This design was run with a modified .lib file in place of the original IHP SG13G2 PDK's. Gate delays, capacitances and power were changed (see the excerpt below), so these are not the results of the original IHP SG13G2. The PDK's .lef, .gds and wire RC files are unchanged.

### src/rtl/sar_pkg.sv
// Shared definitions for the SAR BIST responder: widths, stimulus modes,
// LFSR constants and the responder state encoding.
package sar_pkg;

    localparam int SAR_NBITS = 12;

    typedef enum logic [1:0] {
        MODE_RAMP_UP = 2'b00,
        MODE_LFSR    = 2'b01,
        MODE_FIXED   = 2'b10,
        MODE_RAMP_DN = 2'b11
    } sar_mode_e;

    localparam logic [SAR_NBITS-1:0] LFSR_TAPS = 12'h853;
    localparam logic [SAR_NBITS-1:0] LFSR_SEED = 12'h001;

    typedef enum logic [1:0] {
        IDLE   = 2'b00,
        SAMPLE = 2'b01,
        TRACK  = 2'b10,
        CHECK  = 2'b11
    } sar_state_e;

    // One right-shifting Galois step; the all-zero state is never reached.
    function automatic logic [SAR_NBITS-1:0] lfsr_next(input logic [SAR_NBITS-1:0] s);
        logic [SAR_NBITS-1:0] t;
        t = {1'b0, s[SAR_NBITS-1:1]};
        if (s[0]) begin
            t = t ^ LFSR_TAPS;
        end else begin
            t = t;
        end
        return t;
    endfunction

endpackage

### src/rtl/sar_cmp_responder_if.sv
// Comparator link between sarlogic (master) and the responder (slave).
interface sar_link_if import sar_pkg::*; #(
    parameter int NBITS = SAR_NBITS
) ();
    logic [NBITS-1:0] trial_code;
    logic             conv_done;
    logic             cmp_out;

    modport master (output trial_code, output conv_done, input cmp_out);
    modport slave  (input trial_code, input conv_done, output cmp_out);
endinterface

### src/rtl/sar_stim_gen.sv
// Stimulus source for the responder: ramp up/down, Galois LFSR or fixed code,
// seeded by load and stepped by advance.
module sar_stim_gen import sar_pkg::*; #(
    parameter int NBITS = SAR_NBITS
) (
    input  logic             clk,
    input  logic             rst_n,
    input  logic             load,
    input  logic             advance,
    input  logic [1:0]       mode,
    input  logic [NBITS-1:0] cfg_code,
    output logic [NBITS-1:0] stim
);

    localparam logic [NBITS-1:0] STEP = {{(NBITS-1){1'b0}}, 1'b1};

    logic [NBITS-1:0] stim_r;
    logic [NBITS-1:0] lfsr_r;

    // Current code selection; fixed mode follows cfg_code live so a change lands at the next sample
    always_comb begin
        stim = stim_r;
        case (mode)
            MODE_FIXED: stim = cfg_code;
            MODE_LFSR:  stim = lfsr_r;
            default:    stim = stim_r;
        endcase
    end

    // Seed on load, step on advance
    always_ff @(posedge clk or negedge rst_n) begin
        if (!rst_n) begin
            stim_r <= '0;
            lfsr_r <= LFSR_SEED;
        end else if (load) begin
            stim_r <= cfg_code;
            lfsr_r <= (cfg_code == '0) ? LFSR_SEED : cfg_code;
        end else if (advance) begin
            case (mode)
                MODE_RAMP_UP: stim_r <= stim_r + STEP;
                MODE_RAMP_DN: stim_r <= stim_r - STEP;
                MODE_FIXED:   stim_r <= cfg_code;
                MODE_LFSR:    lfsr_r <= lfsr_next(lfsr_r);
                default:      stim_r <= stim_r;
            endcase
        end
    end

endmodule

### src/rtl/sar_cmp_responder.sv
// BIST comparator/DAC responder for the SAR loop: holds a synthetic input code,
// answers trial codes, and scores every finished conversion.
module sar_cmp_responder import sar_pkg::*; #(
    parameter int NBITS   = SAR_NBITS,
    parameter int CMP_LAT = 0,
    parameter int CNT_W   = 16
) (
    input  logic             clk,
    input  logic             rst_n,
    input  logic             enable,
    input  logic [1:0]       mode,
    input  logic [NBITS-1:0] cfg_code,
    sar_link_if.slave        link,
    output logic [NBITS-1:0] vin_code,
    output logic             mismatch,
    output logic [CNT_W-1:0] pass_cnt,
    output logic [CNT_W-1:0] err_cnt
);

    localparam logic [CNT_W-1:0] CNT_ONE = {{(CNT_W-1){1'b0}}, 1'b1};
    localparam logic [CNT_W-1:0] CNT_MAX = '1;

    sar_state_e       state_r, state_s;
    logic             enable_d_r;
    logic             first_r;
    logic             chk_pass_r, chk_fail_r;
    logic [NBITS-1:0] vin_r;
    logic [CNT_W-1:0] pass_r, err_r;
    logic [NBITS-1:0] stim_s;
    logic             enable_rise_s, load_s, advance_s, track_s, check_s;
    logic             conv_hit_s, cmp_raw_s;

    assign enable_rise_s = enable & ~enable_d_r;
    assign conv_hit_s    = track_s & enable & link.conv_done;

    sar_stim_gen #(.NBITS(NBITS)) u_stim (
        .clk      (clk),
        .rst_n    (rst_n),
        .load     (load_s),
        .advance  (advance_s),
        .mode     (mode),
        .cfg_code (cfg_code),
        .stim     (stim_s)
    );

    // State register
    always_ff @(posedge clk or negedge rst_n) begin
        if (!rst_n) begin
            state_r <= IDLE;
        end else begin
            state_r <= state_s;
        end
    end

    // Next-state logic; dropping enable returns to IDLE from anywhere
    always_comb begin
        state_s = state_r;
        if (!enable) begin
            state_s = IDLE;
        end else begin
            case (state_r)
                IDLE:    state_s = enable_rise_s ? SAMPLE : IDLE;
                SAMPLE:  state_s = TRACK;
                TRACK:   state_s = link.conv_done ? CHECK : TRACK;
                CHECK:   state_s = SAMPLE;
                default: state_s = IDLE;
            endcase
        end
    end

    // Per-state strobes
    always_comb begin
        load_s    = 1'b0;
        advance_s = 1'b0;
        track_s   = 1'b0;
        check_s   = 1'b0;
        case (state_r)
            IDLE:    load_s    = enable_rise_s;
            SAMPLE:  advance_s = enable;
            TRACK:   track_s   = 1'b1;
            CHECK:   check_s   = enable;
            default: load_s    = 1'b0;
        endcase
    end

    // Held input code, result capture and the discard-first-conversion flag
    always_ff @(posedge clk or negedge rst_n) begin
        if (!rst_n) begin
            enable_d_r <= 1'b0;
            first_r    <= 1'b0;
            vin_r      <= '0;
            chk_pass_r <= 1'b0;
            chk_fail_r <= 1'b0;
        end else begin
            enable_d_r <= enable;
            if (load_s) begin
                first_r <= 1'b1;
            end else if (conv_hit_s) begin
                first_r <= 1'b0;
            end
            if (advance_s) begin
                vin_r <= stim_s;
            end
            chk_pass_r <= conv_hit_s & ~first_r & (link.trial_code == vin_r);
            chk_fail_r <= conv_hit_s & ~first_r & (link.trial_code != vin_r);
        end
    end

    // Saturating score counters, updated only in an enabled CHECK
    always_ff @(posedge clk or negedge rst_n) begin
        if (!rst_n) begin
            pass_r <= '0;
            err_r  <= '0;
        end else if (check_s) begin
            if (chk_pass_r && (pass_r != CNT_MAX)) begin
                pass_r <= pass_r + CNT_ONE;
            end
            if (chk_fail_r && (err_r != CNT_MAX)) begin
                err_r <= err_r + CNT_ONE;
            end
        end
    end

    assign cmp_raw_s = track_s & (vin_r >= link.trial_code);

    generate
        if (CMP_LAT == 0) begin : g_cmp_comb
            assign link.cmp_out = cmp_raw_s;
        end else begin : g_cmp_pipe
            logic [CMP_LAT-1:0] pipe_r;

            // Comparator delay line, flushed whenever not tracking
            always_ff @(posedge clk or negedge rst_n) begin
                if (!rst_n) begin
                    pipe_r <= '0;
                end else if (!track_s) begin
                    pipe_r <= '0;
                end else begin
                    pipe_r[0] <= cmp_raw_s;
                    for (int i = 1; i < CMP_LAT; i++) begin
                        pipe_r[i] <= pipe_r[i-1];
                    end
                end
            end

            assign link.cmp_out = pipe_r[CMP_LAT-1] & track_s;
        end
    endgenerate

    assign vin_code = vin_r;
    assign mismatch = chk_fail_r;
    assign pass_cnt = pass_r;
    assign err_cnt  = err_r;

endmodule

### src/flat_wrapper.sv
// flat-port wrapper written by rule: the top's interface ports become plain ports
module sar_cmp_responder_flat import sar_pkg::*;
#(
    parameter int NBITS   = SAR_NBITS,
    parameter int CMP_LAT = 0,
    parameter int CNT_W   = 16
)
  (clk, rst_n, enable, mode, cfg_code, vin_code, mismatch, pass_cnt, err_cnt, link_trial_code, link_conv_done, link_cmp_out);
  sar_link_if #(.NBITS(NBITS)) link_i ();
  input  logic clk;
  input  logic rst_n;
  input  logic enable;
  input  logic [1:0] mode;
  input  logic [NBITS-1:0] cfg_code;
  output logic [NBITS-1:0] vin_code;
  output logic mismatch;
  output logic [CNT_W-1:0] pass_cnt;
  output logic [CNT_W-1:0] err_cnt;
  input wire logic [$bits(link_i.trial_code)-1:0] link_trial_code;
  input wire logic [$bits(link_i.conv_done)-1:0] link_conv_done;
  output wire logic [$bits(link_i.cmp_out)-1:0] link_cmp_out;
  assign link_i.trial_code = link_trial_code;
  assign link_i.conv_done = link_conv_done;
  assign link_cmp_out = link_i.cmp_out;
  sar_cmp_responder #(.NBITS(NBITS), .CMP_LAT(CMP_LAT), .CNT_W(CNT_W)) u_core (.clk(clk), .rst_n(rst_n), .enable(enable), .mode(mode), .cfg_code(cfg_code), .link(link_i), .vin_code(vin_code), .mismatch(mismatch), .pass_cnt(pass_cnt), .err_cnt(err_cnt));
endmodule
### config.mk
export PLATFORM = ihp-sg13g2
export DESIGN_NAME = sar_cmp_responder_flat
export DESIGN_NICKNAME = d
export VERILOG_FILES = /design/src/rtl/sar_pkg.sv /design/src/rtl/sar_cmp_responder_if.sv /design/src/rtl/sar_stim_gen.sv /design/src/rtl/sar_cmp_responder.sv /design/src/flat_wrapper.sv
export SDC_FILE = /design/constraint.sdc
export NUM_CORES = 1
export LEC_CHECK = 0
export BUFFER_PORTS_ARGS = -buffer_cell sg13g2_buf_2
export CAP_MARGIN = 25
export CORE_ASPECT_RATIO = 2
export CORE_UTILIZATION = 40
export DETAILED_ROUTE_END_ITERATION = 10
export LIB_FILES = /design/modified/sg13g2_stdcell_typ_1p20V_25C.lib
export PLACE_DENSITY = 0.58
export SLEW_MARGIN = 10
export SYNTH_ARGS = -nofsm -noshare
export SYNTH_HDL_FRONTEND = slang
export SYNTH_SLANG_ARGS = --single-unit
### constraint.sdc
create_clock -name clk -period 3.05 [get_ports clk]
set_input_delay 0.61 -clock clk [delete_from_list [all_inputs] [get_ports clk]]
set_output_delay 0.61 -clock clk [all_outputs]
set_load 0.05 [all_outputs]
### ihp-sg13g2_excerpts/config.mk
# From ihp-sg13g2/config.mk (excerpt)
# A value set with ?= is a default, which the design's own settings replace.
export DONT_USE_CELLS += \
sg13g2_lgcp_1 \
sg13g2_sighold \
sg13g2_slgcp_1 \
sg13g2_dfrbp_2
export CORE_MARGIN ?= 17.5
export PLACE_DENSITY ?= 0.65
export MIN_ROUTING_LAYER    ?= Metal2
export MAX_ROUTING_LAYER    ?= Metal5
### ihp-sg13g2_excerpts/tech.lef
# From ihp-sg13g2/lef/sg13g2_tech.lef (excerpt)
LAYER Metal1
  TYPE ROUTING ;
  DIRECTION HORIZONTAL ;
  PITCH 0.42 ;
  WIDTH 0.16 ;
END Metal1
LAYER Metal2
  TYPE ROUTING ;
  DIRECTION VERTICAL ;
  PITCH 0.48 ;
  WIDTH 0.20 ;
END Metal2
LAYER Metal3
  TYPE ROUTING ;
  DIRECTION HORIZONTAL ;
  PITCH 0.42 ;
  WIDTH 0.20 ;
END Metal3
LAYER Metal4
  TYPE ROUTING ;
  DIRECTION VERTICAL ;
  PITCH 0.48 ;
  WIDTH 0.20 ;
END Metal4
LAYER Metal5
  TYPE ROUTING ;
  DIRECTION HORIZONTAL ;
  PITCH 0.42 ;
  WIDTH 0.20 ;
END Metal5
# From ihp-sg13g2/lef/sg13g2_stdcell.lef (excerpt)
SITE CoreSite
  CLASS CORE ;
  SIZE 0.48 BY 3.78 ;
END CoreSite
### ihp-sg13g2_excerpts/setRC.tcl
# From ihp-sg13g2/setRC.tcl (excerpt)
# kohm/um and pF/um, for estimates until the routed wires are extracted.
set_layer_rc -layer Metal2 -resistance 2.53519E-03 -capacitance 1.69121E-04
set_layer_rc -layer Metal3 -resistance 1.54329E-03 -capacitance 1.82832E-04
set_layer_rc -layer Metal4 -resistance 6.31424E-04 -capacitance 1.66454E-04
set_layer_rc -layer Metal5 -resistance 6.84051E-04 -capacitance 8.57431E-05
set_wire_rc -signal -resistance 2.07259E-03 -capacitance 1.73072E-04
set_wire_rc -clock -resistance 2.48603E-03 -capacitance 1.44812E-04
### ihp-sg13g2_excerpts/modified/cells.lib
/* modified .lib: these are not the original PDK's values */
/* Excerpt of the modified library that the flow read. It holds, for a selection of cell families,
   the type with the most instances after synthesis of run 1. It also covers part of the worst setup
   path after synthesis of run 1. Delay tables are given for some arcs of that path, cut to the rows
   and columns near its slews and loads. Where several tables fit an arc's edges, the slowest sets
   its delay; tables that set no delay on this path are left out. The other tables are samples, cut
   to their first index points. Other cells, attributes and tables are omitted. */
/* /design/modified/sg13g2_stdcell_typ_1p20V_25C.lib (modified) */
library (sg13g2_stdcell_typ_1p20V_25C) {
  delay_model : table_lookup;
  capacitive_load_unit (1,pf);
  leakage_power_unit : "1pW";
  time_unit : "1ns";
  voltage_unit : "1V";
  nom_voltage : 1.2;
  power_lut_template (POWER_7x7ds1) {
    variable_1 : input_transition_time;
    variable_2 : total_output_net_capacitance;
  }
  lu_table_template (TIMING_DELAY_7x7ds1) {
    variable_1 : input_net_transition;
    variable_2 : total_output_net_capacitance;
  }
  power_lut_template (passive_POWER_7x1ds1) {
    variable_1 : input_transition_time;
  }
  cell (sg13g2_a21oi_1) {
    area : 9.072;
    cell_leakage_power : 225.52;
    pin (Y) {
      direction : "output";
      function : "!((A1*A2)+B1)";
      timing () {
        related_pin : "B1";
        timing_sense : negative_unate;
        timing_type : combinational;
        when : "(A1 * !A2)";
        cell_rise (TIMING_DELAY_7x7ds1) {
          index_1 ("0.0186, 0.0966");
          index_2 ("0.001, 0.0234");
          values ( \
            "0.0588549, 0.236583", \
            "0.0950607, 0.283448" \
          );
        }
      }
    }
    pin (A1) {
      direction : "input";
      capacitance : 0.00286322;
    }
    pin (A2) {
      direction : "input";
      capacitance : 0.00289702;
    }
    pin (B1) {
      direction : "input";
      capacitance : 0.00273438;
    }
  }
  cell (sg13g2_a221oi_1) {
    area : 14.5152;
    pin (Y) {
      direction : "output";
      function : "!((A1*A2)+(B1*B2)+C1)";
      timing () {
        related_pin : "B1";
        timing_sense : negative_unate;
        timing_type : combinational;
        when : "(A1 * !A2 * B2 * !C1)";
        cell_rise (TIMING_DELAY_7x7ds1) {
          index_1 ("0.0186, 0.0966");
          index_2 ("0.039, 0.0648, 0.108");
          values ( \
            "0.576937, 0.879057, 1.38446", \
            "0.617256, 0.920198, 1.42603" \
          );
        }
      }
    }
    pin (A1) {
      direction : "input";
      capacitance : 0.00281822;
    }
    pin (A2) {
      direction : "input";
      capacitance : 0.00285235;
    }
    pin (B1) {
      direction : "input";
      capacitance : 0.0027783;
    }
    pin (B2) {
      direction : "input";
      capacitance : 0.00286956;
    }
    pin (C1) {
      direction : "input";
      capacitance : 0.0027131;
    }
  }
  cell (sg13g2_and2_1) {
    area : 9.072;
    cell_leakage_power : 158.251;
    pin (X) {
      direction : "output";
      function : "(A*B)";
      timing () {
        related_pin : "A";
        timing_sense : positive_unate;
        timing_type : combinational;
        cell_rise (TIMING_DELAY_7x7ds1) {
          index_1 ("0.0186, 0.0966, 0.174");
          index_2 ("0.001, 0.0234");
          values ( \
            "0.053701, 0.109416", \
            "0.0797746, 0.136278", \
            "0.0968849, 0.154058" \
          );
        }
      }
    }
    pin (A) {
      direction : "input";
      capacitance : 0.00226288;
    }
    pin (B) {
      direction : "input";
      capacitance : 0.00225715;
    }
  }
  cell (sg13g2_buf_1) {
    area : 7.2576;
    cell_leakage_power : 242.697;
    pin (X) {
      direction : "output";
      function : "A";
      timing () {
        related_pin : "A";
        timing_sense : positive_unate;
        timing_type : combinational;
        cell_rise (TIMING_DELAY_7x7ds1) {
          index_1 ("0.0186, 0.0966");
          index_2 ("0.001, 0.0234, 0.039");
          values ( \
            "0.0675932, 0.156828, 0.216092", \
            "0.112845, 0.20295, 0.26231" \
          );
        }
      }
    }
    pin (A) {
      direction : "input";
      capacitance : 0.00262553;
    }
  }
  cell (sg13g2_dfrbpq_1) {
    area : 48.9888;
    cell_leakage_power : 837.246;
    pin (Q) {
      direction : "output";
      function : "IQ";
      timing () {
        related_pin : "CLK";
        timing_sense : non_unate;
        timing_type : rising_edge;
        cell_rise (TIMING_DELAY_7x7ds1) {
          index_1 ("0.0186, 0.0966, 0.174");
          index_2 ("0.001, 0.0234");
          values ( \
            "0.148496, 0.210478", \
            "0.184189, 0.246717", \
            "0.208574, 0.270987" \
          );
        }
      }
    }
    pin (CLK) {
      direction : "input";
      capacitance : 0.00304665;
      internal_power () {
        rise_power (passive_POWER_7x1ds1) {
          index_1 ("0.0186, 0.0966, 0.174");
          values ( \
            "0.0101631, 0.00980766, 0.00983195" \
          );
        }
      }
    }
    pin (D) {
      direction : "input";
      capacitance : 0.00156158;
    }
    pin (RESET_B) {
      direction : "input";
      capacitance : 0.00559533;
    }
    ff (IQ,IQN) {
      clear : "RESET_B'";
      clocked_on : "CLK";
      next_state : "D";
    }
  }
  cell (sg13g2_inv_1) {
    area : 5.4432;
    cell_leakage_power : 105.215;
    pin (Y) {
      direction : "output";
      function : "!(A)";
      timing () {
        related_pin : "A";
        timing_sense : negative_unate;
        timing_type : combinational;
        cell_rise (TIMING_DELAY_7x7ds1) {
          index_1 ("0.0186, 0.0966, 0.174");
          index_2 ("0.001, 0.0234");
          values ( \
            "0.0205647, 0.0848969", \
            "0.0398334, 0.127379", \
            "0.0494593, 0.16103" \
          );
        }
      }
    }
    pin (A) {
      direction : "input";
      capacitance : 0.00352696;
    }
  }
  cell (sg13g2_mux2_1) {
    area : 18.144;
    cell_leakage_power : 283.29;
    pin (X) {
      direction : "output";
      function : "(!S*A0)+(S*A1)";
      timing () {
        related_pin : "A0";
        timing_sense : positive_unate;
        timing_type : combinational;
        cell_rise (TIMING_DELAY_7x7ds1) {
          index_1 ("0.0186, 0.0966, 0.174");
          index_2 ("0.001, 0.0234, 0.039");
          values ( \
            "0.0676534, 0.128128, 0.16614", \
            "0.0980647, 0.158824, 0.196918", \
            "0.118759, 0.180283, 0.2185" \
          );
        }
      }
      internal_power () {
        related_pin : "S";
        rise_power (POWER_7x7ds1) {
          index_1 ("0.0186, 0.0966, 0.174");
          index_2 ("0.001, 0.0234, 0.039");
          values ( \
            "0.00608144, 0.00633644, 0.00635486", \
            "0.00602024, 0.00626231, 0.00630144", \
            "0.00599933, 0.00619397, 0.00623524" \
          );
        }
      }
    }
    pin (A0) {
      direction : "input";
      capacitance : 0.00250249;
    }
    pin (A1) {
      direction : "input";
      capacitance : 0.00259615;
    }
    pin (S) {
      direction : "input";
      capacitance : 0.00454528;
    }
  }
  cell (sg13g2_nand2_1) {
    area : 7.2576;
    cell_leakage_power : 147.055;
    pin (Y) {
      direction : "output";
      function : "!(A*B)";
      internal_power () {
        related_pin : "B";
        rise_power (POWER_7x7ds1) {
          index_1 ("0.0186, 0.0966, 0.174");
          index_2 ("0.001, 0.0234, 0.039");
          values ( \
            "0.0012468, 0.0013411, 0.00132532", \
            "0.00114929, 0.00125409, 0.00125741", \
            "0.00122365, 0.00121467, 0.00123839" \
          );
        }
      }
    }
    pin (A) {
      direction : "input";
      capacitance : 0.00328996;
    }
    pin (B) {
      direction : "input";
      capacitance : 0.00339506;
    }
  }
  cell (sg13g2_nand4_1) {
    area : 10.8864;
    pin (Y) {
      direction : "output";
      function : "!(A*B*C*D)";
      timing () {
        related_pin : "D";
        timing_sense : negative_unate;
        timing_type : combinational;
        cell_fall (TIMING_DELAY_7x7ds1) {
          index_1 ("0.0186, 0.0966");
          index_2 ("0.001, 0.0234, 0.039");
          values ( \
            "0.0779789, 0.245237, 0.360433", \
            "0.102266, 0.272586, 0.388121" \
          );
        }
      }
    }
    pin (A) {
      direction : "input";
      capacitance : 0.00327297;
    }
    pin (B) {
      direction : "input";
      capacitance : 0.00343179;
    }
    pin (C) {
      direction : "input";
      capacitance : 0.00345314;
    }
    pin (D) {
      direction : "input";
      capacitance : 0.00341925;
    }
  }
  cell (sg13g2_nor2_1) {
    area : 7.2576;
    cell_leakage_power : 101.167;
    pin (Y) {
      direction : "output";
      function : "!(A+B)";
      timing () {
        related_pin : "A";
        timing_sense : negative_unate;
        timing_type : combinational;
        cell_rise (TIMING_DELAY_7x7ds1) {
          index_1 ("0.0186, 0.0966, 0.174");
          index_2 ("0.001, 0.0234, 0.039");
          values ( \
            "0.0314609, 0.129688, 0.197022", \
            "0.049208, 0.15303, 0.220591", \
            "0.058851, 0.173397, 0.241819" \
          );
        }
      }
    }
    pin (A) {
      direction : "input";
      capacitance : 0.00304068;
    }
    pin (B) {
      direction : "input";
      capacitance : 0.00291906;
    }
  }
  cell (sg13g2_o21ai_1) {
    area : 9.072;
    cell_leakage_power : 260.878;
    pin (Y) {
      direction : "output";
      function : "!((A1+A2)*B1)";
      timing () {
        related_pin : "B1";
        timing_sense : negative_unate;
        timing_type : combinational;
        when : "(!A1 * A2)";
        cell_fall (TIMING_DELAY_7x7ds1) {
          index_1 ("0.0186, 0.0966");
          index_2 ("0.001, 0.0234");
          values ( \
            "0.0247313, 0.101591", \
            "0.0415681, 0.133573" \
          );
        }
      }
    }
    pin (A1) {
      direction : "input";
      capacitance : 0.00367499;
    }
    pin (A2) {
      direction : "input";
      capacitance : 0.00364125;
    }
    pin (B1) {
      direction : "input";
      capacitance : 0.0034985;
    }
  }
  cell (sg13g2_or2_1) {
    area : 9.072;
    cell_leakage_power : 119.491;
    pin (X) {
      direction : "output";
      function : "(A+B)";
      timing () {
        related_pin : "A";
        timing_sense : positive_unate;
        timing_type : combinational;
        cell_rise (TIMING_DELAY_7x7ds1) {
          index_1 ("0.0186, 0.0966");
          index_2 ("0.001, 0.0234, 0.039");
          values ( \
            "0.0586214, 0.127235, 0.172405", \
            "0.0972716, 0.166429, 0.211655" \
          );
        }
      }
    }
    pin (A) {
      direction : "input";
      capacitance : 0.00224656;
    }
    pin (B) {
      direction : "input";
      capacitance : 0.00209038;
    }
  }
  cell (sg13g2_xnor2_1) {
    area : 14.5152;
    cell_leakage_power : 309.68;
    pin (Y) {
      direction : "output";
      function : "!(A^B)";
      timing () {
        related_pin : "A";
        timing_sense : positive_unate;
        timing_type : combinational;
        when : "B";
        cell_rise (TIMING_DELAY_7x7ds1) {
          index_1 ("0.0186, 0.0966");
          index_2 ("0.001, 0.0234");
          values ( \
            "0.0656323, 0.126813", \
            "0.093519, 0.155586" \
          );
        }
      }
    }
    pin (A) {
      direction : "input";
      capacitance : 0.00607153;
    }
    pin (B) {
      direction : "input";
      capacitance : 0.00549537;
    }
  }
}
The following results are with the modified .lib, not the original.
# Yosys cells after proc, flatten, opt, wreduce, memory -nomap -nowiden
# Index checks and enable logic that the tools add are counted.
# word_totals
ff_bits	74
inputBits	30
elab_cells	67
# op_classes
add_sub_neg	4
order_cmp	1
eq_ne	10
muxes	19
bitwise_logic	10
reduce_logical	13
# ops
operator	count
12-bit 2-to-1 mux	7
12-bit case mux with 3 select lines	1
16-bit by 1-bit adder with 16-bit output, second input constant	2
16-bit inequality test, second input constant	2
12-bit case mux with 2 select lines	1
12-bit by 1-bit adder with 12-bit output, second input constant	1
12-bit equality test	1
12-bit greater-or-equal comparator	1
12-bit zero test	1
12-bit inequality test	1
12-bit by 1-bit subtractor with 12-bit output, second input constant	1
2-bit equality test, second input constant	4
1-bit 2-to-1 mux	8
2-bit case mux with 4 select lines	1
2-bit AND reduction	4
1-bit bitwise AND	7
2-bit nonzero test	3
4-bit NOT with 5-bit output	1
2-bit by 1-bit equality test with 1-bit output, second input constant	2
2-bit zero test	2
4-bit nonzero test	1
1-bit logical AND	2
2-bit 2-to-1 mux	1
1-bit NOT	2

# Longest topological paths before layout
# Gate-level depths: netlist of run 1.
# depth
word_depth	6
depth_mapped	8
depth_no_buf	5

# Hierarchy
# A second synthesis of run 1 with hierarchy kept.
# unflattened
hier_cells	477
area_unflattened_um2	7850.1
# modules_own_cells
mod	n_inst	cells_per_inst	area_per_inst_um2	seq_area_each_um2
sar_cmp_responder	1	244	4465.2	2449.4
sar_stim_gen	1	233	3384.9	1175.7

# Worst setup path after synthesis of run 1
# OpenSTA, ideal clock, no wires.
# synth_path
kind	input port to output port
startpoint	in link_trial_code[6]
endpoint	out link_cmp_out
t_arrival_ns	1.683
required_ns	2.440
path_slack_ns	0.757
path_stages	5
path_cell_list	xnor2_1 -> nand4_1 -> a21oi_1 -> o21ai_1 -> a221oi_1
# synth_via
elab_chain_len	2
# synth_lines
item	line_no	source
from (decl)	flat_wrapper.sv:19	input wire logic [$bits(link_i.trial_code)-1:0] link_trial_code;
12-bit greater-or-equal comparator	sar_cmp_responder.sv:124	assign cmp_raw_s = track_s & (vin_r >= link.trial_code);
1-bit bitwise AND	sar_cmp_responder.sv:124	
to (decl)	flat_wrapper.sv:21	output wire logic [$bits(link_i.cmp_out)-1:0] link_cmp_out;
# Every way passes these cells.

# Final worst setup path of run 1
# Ends and elaborated chain as after synthesis.

# Cells and area after synthesis of run 1, for the excerpt's cell types
# synth_cell_usage
cell_type	count	total_area_um2
dfrbpq_1	74	3625.2
nand2_1	62	450.0
o21ai_1	38	344.7
a21oi_1	28	254.0
nor2_1	28	203.2
mux2_1	25	453.6
xnor2_1	25	362.9
buf_1	19	137.9
nand4_1	17	185.1
inv_1	16	87.1
and2_1	13	117.9
or2_1	5	45.4
a221oi_1	2	29.0
types not in the excerpt (21)	158	1797.3
total	510	8093.2

# Slew, load and delay along the worst setup path after synthesis of run 1
# OpenSTA, ideal clock, no wires.
# synth_path_start
kind	input port to output port
port_arrival_ns	0.6100
# synth_arcs
cell_type	pins	edges	input_slew_ns	fanout	output_load_pF	arc_delay_ns
xnor2_1	A->Y	rise->rise	0.0000	1	0.0036	0.0660
nand4_1	D->Y	rise->fall	0.0858	2	0.0052	0.1305
a21oi_1	B1->Y	fall->rise	0.0917	1	0.0036	0.1146
o21ai_1	B1->Y	rise->fall	0.0910	1	0.0028	0.0476
a221oi_1	B1->Y	fall->rise	0.0343	1	0.0500	0.7140
# synth_path_end
t_arrival_ns	1.6826
required_ns	2.4400
path_slack_ns	0.7574

The following results are with the modified .lib, not the original.
==> reports/qor.txt, run 1 <==
Via Count: 4027
IO Count: 76
Simple-Gate Fraction of Synth Area: 26.0%
Clk root buf: buf_8
Fillers: 1153
Std-Cell Core Area: 0.0197 mm2
Kind of critical path: primary input to primary output
GR peak layer: Metal2
R2R Setup Slk: 1.38 ns
Period minus WS final: 2.39 ns
Metal4 GRT Util: 0.0425%
Fraction of the yosys area taken by sequential cells: 44.8%
Min Hold Slack: 0.272 ns
All-Layer GR Usage: 7.77%
FF+latch count, synth: 74
Final Net Count: 643
DR vias/cell: 6.53
Clk Latency, worst-skew pair: 0.45 ns
WL final: 17.8 mm
Hold Path Class: flip-flop to flip-flop
Total die area: 0.0320 mm2
Crit path max-delay cell type: buf_2
PortBufs: 75
Ys flop type: dfrbpq_1
Failing checks: max-fanout violations
GR Layer Usage Metal2: 21.5%
Metal3 global-route usage: 10.7%
Largest net degree at the start of global routing: 17
Compound-Gate Fraction of Synth Area: 11.7%
Endpoint class of the critical path: primary output
Max Clock Freq: 0.419 GHz
Critical path peak fanout: 2
Status: finished, violations left
Drt pass-1 iters: 5
Fin area: 0.00952 mm2
RSZ-0062 raised after global routing: no
Ys Warns: 1
Top delay family on crit path: compound AO/OA/AOI/OAI gates
XOR/XNOR Fraction of Synth Area: 6.10%
Die X: 136 um
Crit path launch type: primary input
DRC viols: 0
Setup Viol. Count Final: 0
Max-capacitance violation count: 0
Power density cells: 354 mW/mm2
CP dominant cell by count: buf_2
CTS tree: done
Violation count after the first detailed-route iteration: 308
H-tree depth: 4
Grt total ovfl: 0
Leakage power: 829 nW
Post-cts hold buffer count: 0
First-pass GRT wire length: 27.4 mm
Cell variety after synth: 34
Layout area overhead: 17.7%
Syn_area_per_cell: 15.9 um2
Synthesized Nets: 540
Mux contribution to synthesized area: 5.60%
Worst EP arrival: 1.78 ns
Slowest stage delay, CP: 0.31 ns
Gate count after technology mapping: 510
Std cell rows: 52
Main combinational cell family by area after synthesis: simple AND/OR/NAND/NOR gates
Worst EP required: 2.44 ns
Fin Setup TNS: 0 ns
Crit path buf inv count: 2
Final HPWL DP: 14.3 mm
Final hold violations: 0
Share of cells above drive strength 1: 17.2%
Dpl cell area: 0.00872 mm2
Setup repair bufs after CTS: 0
Worst path cell trace: buf_2, xnor2_1, nand4_1, a21oi_1, o21ai_1, a221oi_1, buf_2
Die Y: 236 um
Cts bufs inserted: 17
Max-slew violations: 0
Initial Util: 41.0%
DR WL/cell: 28.8 um
Via count of the first global-routing pass: 3891
Clk_skew: 0.00723 ns
CTS sink count: 74
Longest Clk Path Bufs: 2
Final worst-path cycle share: 78.2%
Tap Count: 0
Initial antenna violation count: 0
Final estimated routing congestion in global placement: 0.526
CTS resizes: 0
Relative slew slack: 86.6%
Worst-Margin Slew: 0.335 ns
Mapped Area: 0.00809 mm2
Detail Route Antenna Nets: 0
Max rail drop VDD: 0.00219 V
Max-fanout violation count: 1
Register clock-pin slew on the reported worst setup and hold paths: 0.04 ns
N_diodes: 0
==> cell usage in the layout, fill, tap and decap left out, types with 20 or more instances in the layout <==
master / instances
buf_2: 82
dfrbpq_1: 74
nand2_1: 62
buf_1: 44
o21ai_1: 38
nor2_1: 28
a21oi_1: 28
xnor2_1: 25
mux2_1: 25
nand3_1: 23
a22oi_1: 21
nand2b_1: 20
==> cell families (layout without fill, tap and decap cells) <==
kind of cell	count (synthesis)	in the layout
simple gates	229	229
compound gates	96	96
buf+inv	52	159
flops	74	74
mux	25	25
xor+xnor	34	34
==> state kept, by name, indices dropped and copies added, names as in the netlist, 2 cells and up <==
| name | cells |
|---|---|
| u_core.u_stim.stim_r | 12 |
| u_core.u_stim.lfsr_r | 12 |
| u_core.pass_cnt | 16 |
| u_core.vin_code | 12 |
| u_core.err_cnt | 16 |
| u_core.state_r | 2 |
==> layout make-up <==
class	count	area (um2)	share of cell area, %
inverter	16	87.1	0.914
clock buffer	23	804	8.44
sequential	74	3630	38.1
timing repair buffer	120	1010	10.6
multi-input combinational	384	4000	42.0
==> worst paths after layout <==
| path | start | to | cells after the start |
|---|---|---|---|
| worst min-delay path | u_core.pass_cnt[12] | u_core.pass_cnt[12] | 1 |
| worst min register to register | u_core.pass_cnt[12] | u_core.pass_cnt[12] | 1 |
| min in group asynchronous | rst_n | u_core.u_stim.lfsr_r[8] | 1 |
| max in group asynchronous | rst_n | u_core.err_cnt[10] | 3 |
| worst max register to register | u_core.state_r[1] | u_core.u_stim.stim_r[7] | 8 |
| worst max-delay path | link_trial_code[6] | link_cmp_out | 7 |
==> cells in the mapped netlist (all sizes together), types with 4 or more instances <==
library cell,number,area [um2]
and3,6,76.2
nor4,14,163
nand2b,20,181
or2,5,45.4
inv,16,87.1
nor3,5,45.4
buf,36,383
nor2b,15,140
mux2,25,454
o21ai,38,345
and4,9,131
nor2,30,225
xnor2,25,363
a21oi,31,298
a22oi,21,228
a21o,4,50.8
nand2,62,450
nand4,17,185
nand3b,6,76.2
and2,13,118
nand3,23,209
dfrbpq,74,3630
xor2,9,131
==> layer usage <==
metal	up-vias	wire length (um)
Metal5	-	0
Metal1	2054	-
Metal2	1858	9860
Metal4	0	766
Metal3	115	7140
==> report_power, final <==
group,switching [mW],total [mW],internal [mW]
registers,0.149,1.57,1.42
logic,0.467,0.684,0.217
clock network,0.356,1.12,0.762
total,0.972,3.37,2.40
==> metrics by stage <==
step	total power, mW	setup slack (ns)	util [%]	std cells
global placement	2.25	0.659	44.2	594
global route	3.52	0.519	48.3	617
CTS	3.39	0.604	48.3	617
finish	3.37	0.664	48.3	617
floorplan	2.03	0.757	-	510
detailed placement	2.26	0.614	44.2	594
No activity file was read; power rests on OpenSTA's default activity.
==> inputs of run 2 (changes only) <==
- clock period: 3.05 -> 2.2 ns (I/O delays scaled with it)
The following results are with the modified .lib, not the original.
==> run 2 against run 1 <==
  * The flow still finishes with violations (max-fanout violations)
  * Sequential power grew 39%
  * Global-route usage grew 0.060 points
  * Design area grew 1.2%
  * Setup slack lost 0.60 ns
  * Final cell count grew 1.1%
  * Critical path type is now flip-flop to primary output
  * Largest power group unchanged
==> reports/qor.txt, run 2 (synthesis gave the netlist of run 1 again) <==
Status: finished, violations left
Failing checks: max-fanout violations
Die X: 136 um
Hold Crit Endpoint: u_core.enable_d_r
Worst-Margin Slew: 0.347 ns
Worst r2r src: u_core.state_r[0]
Die Y: 236 um
Relative slew slack: 86.2%
First-pass GRT wire length: 27.3 mm
Pwr Total: 4.73 mW
Min-delay src: enable
Max Clock Freq: 0.468 GHz
Layout area overhead: 19.1%
Reg area: 0.00363 mm2
Detail Route Antenna Nets: 0
Commonest non-fill, non-tap cell in the layout: buf_2
Via count of the first global-routing pass: 3946
RSZ-0062 raised after global routing: yes
Final Net Count: 650
Max rail drop VDD: 0.0188 V
Post-cts hold buffer count: 0
Worst EP required: 1.76 ns
Critical path peak fanout: 4
Std-Cell Core Area: 0.0197 mm2
Worst EP arrival: 1.70 ns
All-Layer GR Usage: 7.83%
Hold Path Class: primary input to flip-flop
Std cell rows: 52
Largest net degree at the start of global routing: 17
Tap Count: 0
Power density cells: 490 mW/mm2
Reg2Reg Capture Point: u_core.u_stim.stim_r[8]
Cts bufs inserted: 17
Violation count after the first detailed-route iteration: 237
CTS sink count: 74
WHS Path Cells: 1
FF-to-FF path depth: 6
Total die area: 0.0320 mm2
Final worst-path cycle share: 97.1%
R2R Setup Slk: 0.61 ns
Multi-input gate area: 0.00402 mm2
Max-slew violations: 0
H-tree depth: 4
Endpoint class of the critical path: primary output
Share of cells above drive strength 1: 18.8%
Fillers: 1173
N_diodes: 0
Via Count: 4104
CTS tree: done
Max-capacitance violation count: 0
PortBufs: 75
Period minus WS final: 2.14 ns
Max-fanout violation count: 1
WL final: 18.2 mm
Fin Setup TNS: 0 ns
Register clock-pin slew on the reported worst setup and hold paths: 0.04 ns
Clk_skew: 0.00880 ns
IO Count: 76
Drt pass-1 iters: 4
DR WL/cell: 29.2 um
Clk root buf: buf_8
Initial Util: 41.0%
DRC viols: 0
Grt total ovfl: 0
Initial antenna violation count: 0
Commonest cells after routing, fill and taps aside: 84 x buf_2, 70 x dfrbpq_1, 62 x nand2_1
Final hold violations: 0
Final HPWL DP: 14.2 mm
Setup Viol. Count Final: 0
Final estimated routing congestion in global placement: 0.514
Kind of critical path: flip-flop to primary output
Crit path launch type: flip-flop
Clk Latency, worst-skew pair: 0.46 ns
Longest Clk Path Bufs: 2
Leakage power: 820 nW
DR vias/cell: 6.58
run 2: changes by cell type in the layout (fill, tap and decap cells not counted), moves of 2 or more:
| cell | delta |
|---|---|
| dfrbpq_1 | -4 |
| dfrbpq_2 | +4 |
| buf_1 | +2 |
| buf_2 | +2 |
| buf_8 | +2 |
run 2: where the power goes:
group	switching, mW	internal [mW]
sequential	0.203	1.97
clock	0.512	1.06
combinational	0.656	0.325
run 2: area by class of cell:
type / instances / area share [%]
Inverter: 16 / 0.903
Timing Repair Buffer: 127 / 11.4
Sequential cell: 74 / 37.7
Multi-Input combinational cell: 384 / 41.6
Clock buffer: 23 / 8.34
run 2: layer usage:
layer / vias up / wire, um / track usage (%)
Metal5: - / 0 / 0
Metal4: 0 / 1490 / 0.935
Metal3: 164 / 7200 / 10.5
Metal2: 1875 / 9530 / 21.1
Metal1: 2065 / - / -
run 2: worst max-delay path by stage:
stage / startpoint / cells after the start / to / slack (ns)
floorplan: link_trial_code[6] / 5 / link_cmp_out / 0.25
global placement: link_trial_code[6] / 7 / link_cmp_out / 0.15
detailed placement: link_trial_code[6] / 7 / link_cmp_out / 0.17
CTS: u_core.vin_code[7] / 6 / link_cmp_out / 0.02
global route: u_core.vin_code[6] / 6 / link_cmp_out / -0.06
finish: u_core.vin_code[6] / 6 / link_cmp_out / 0.06
run 2: per-stage QoR:
stage               setup WS, ns  hold WS [ns]  instance area [um2]  utilization (%)  cells
global route             -0.0600         0.157                 9640             48.9    624
CTS                       0.0154         0.168                 9580             48.6    617
finish                    0.0637         0.185                 9640             48.9    624
detailed placement         0.173         0.265                 8750             44.4    593
floorplan                  0.247         0.256                 8090                -    510
global placement           0.152         0.261                 8750             44.4    593
run 2: timing repair:
item / in CTS / in global routing
gates resized for setup: 3 / 4
pin swaps: 2 / 3
setup buffers: 1 / 7
endpoints found under the hold margin: 0 / 0
setup endpoints to repair: 1 / 1
run 2: worst max-delay path, cell delays in order (launching register included):
cell and delay (ns):
dfrbpq_2 0.20, nor2b_1 0.11, a21oi_1 0.12, o21ai_1 0.09, a21oi_1 0.14, a221oi_1 0.30
buf_4 0.29
==> inputs of run 3 (changes only) <==
- CORE_MARGIN: unset -> 25
- GPL_TIMING_DRIVEN: unset -> 0
- clock period: 2.2 -> 2.54 ns (I/O delays scaled with it)
The following results are with the modified .lib, not the original.
==> run 3 against run 2 <==
  * The run still ends with max-fanout violations unresolved
  * First-iteration DRC count is 72% higher
  * Clock skew is 0.00066 ns higher
  * Final cell count is 3.4% higher
  * Highest routed layer is now Metal5
  * Clock power is 13% lower
  * Combinational power is 3.9% lower
  * Design area is 2.1% higher
  * Largest cell class unchanged
  * Via count is 8.7% higher
  * Critical path depth is 1 lower
==> reports/qor.txt, run 3 (synthesis gave the netlist of run 1 again) <==
Status: finished, violations left
Failing checks: max-fanout violations
IO Count: 76
Max-capacitance violation count: 0
RSZ-0062 raised after global routing: no
Worst-Margin Slew: 0.377 ns
Final worst-path cycle share: 87.2%
Worst EP arrival: 1.71 ns
Leakage power: 811 nW
Crit path max-delay cell type: buf_2
Critical path peak fanout: 8
Clk root buf: buf_8
Crit path buf inv count: 3
Hold Crit Endpoint: u_core.enable_d_r
Share of cells above drive strength 1: 18.9%
Final hold violations: 0
Worst EP required: 2.03 ns
Min-delay src: enable
Die X: 151 um
Via Count: 4459
Endpoint class of the critical path: primary output
CTS resizes: 0
FF-to-FF path depth: 10
Worst path cell trace: buf_16, buf_1, nand3b_1, a221oi_1, buf_2
Register clock-pin slew on the reported worst setup and hold paths: 0.04 ns
DR WL/cell: 32.6 um
DR vias/cell: 6.91
Std-Cell Core Area: 0.0196 mm2
Reg2Reg Capture Point: u_core.u_stim.lfsr_r[10]
R2R Setup Slk: 0.48 ns
Relative slew slack: 84.9%
WHS Path Cells: 1
Clk_skew: 0.00946 ns
Violation count after the first detailed-route iteration: 407
First-pass GRT wire length: 31.0 mm
Max Clock Freq: 0.452 GHz
Initial Util: 41.2%
Power density cells: 422 mW/mm2
Die Y: 251 um
Max-fanout violation count: 1
Worst Slack Setup Final: 0.325 ns
CTS sink count: 74
Min Hold Slack: 0.241 ns
Setup repair bufs after CTS: 0
All-Layer GR Usage: 7.72%
Slowest stage delay, CP: 0.30 ns
Final Net Count: 671
DRC viols: 0
PortBufs: 75
Layout area overhead: 21.7%
Kind of critical path: flip-flop to primary output
WL final: 21.0 mm
Final estimated routing congestion in global placement: 0.522
Longest Clk Path Bufs: 2
Total die area: 0.0378 mm2
N_diodes: 0
Place WS: 0.291 ns
Crit path launch type: flip-flop
Grt total ovfl: 0
Largest net degree at the start of global routing: 17
Post-cts hold buffer count: 0
Max-slew violations: 0
Fin util: 50.2%
Std cell rows: 52
Commonest non-fill, non-tap cell in the layout: buf_2
Worst r2r src: u_core.state_r[0]
Period minus WS final: 2.21 ns
Initial antenna violation count: 0
Tap Count: 0
Commonest cells after routing, fill and taps aside: 92 x buf_2, 74 x dfrbpq_1, 62 x nand2_1
Drt pass-1 iters: 5
Final HPWL DP: 17.0 mm
Detail Route Antenna Nets: 0
Fin Setup TNS: 0 ns
Cts bufs inserted: 17
Setup Viol. Count Final: 0
CTS tree: done
Max rail drop VDD: 0.00365 V
Hold Path Class: primary input to flip-flop
Clk Latency, worst-skew pair: 0.46 ns
Via count of the first global-routing pass: 4164
Top delay family on crit path: buffers and inverters
H-tree depth: 4
## run 3: worst max path at each step
stage                     depth (start not counted)                      end               start  slack, ns
after global routing                              5             link_cmp_out   u_core.state_r[1]       0.19
after detailed placement                          9  u_core.u_stim.lfsr_r[1]             mode[0]       0.29
after CTS                                         6             link_cmp_out  u_core.vin_code[7]       0.29
after floorplan                                   5             link_cmp_out  link_trial_code[6]       0.45
final                                             5             link_cmp_out   u_core.state_r[1]       0.33
after global placement                            1      u_core.pass_cnt[10]               rst_n       0.38
## run 3: through the flow
step	total power, mW	cells	instance area, um2
final	4.15	645	9850
after global routing	4.33	645	9850
after CTS	4.17	645	9850
after detailed placement	2.80	622	9040
after global placement	2.74	585	8770
after floorplan	2.44	510	8090
## run 3: worst reg2reg max path: stages, from the launching register on
cell and delay (ns):
dfrbpq_1 0.18, buf_8 0.11, buf_1 0.21, nor2b_1 0.18
and2_1 0.11, buf_2 0.11, buf_1 0.31, buf_2 0.24
buf_1 0.26, a22oi_1 0.18, nand2_1 0.05
## run 3: final cells by class
| type | instances | area (um2) |
|---|---|---|
| multi-input combinational | 384 | 4000 |
| clock buffer | 23 | 804 |
| sequential | 74 | 3630 |
| timing repair buffer | 112 | 949 |
| fill | 1150 | 9780 |
| buffer | 36 | 383 |
| inverter | 16 | 87.1 |
## run 3: power breakdown
part           switching, mW  internal [mW]
Clock                  0.447          0.917
Sequential             0.142           1.70
Combinational          0.643          0.301
## run 3: layer usage
| metal | wire length (um) | GRT usage [%] | vias to the layer above |
|---|---|---|---|
| Metal2 | 10700 | 20.9 | 2075 |
| Metal1 | - | - | 2107 |
| Metal4 | 1760 | 0.472 | 11 |
| Metal3 | 8540 | 10.7 | 266 |
| Metal5 | 26 | 0 | - |
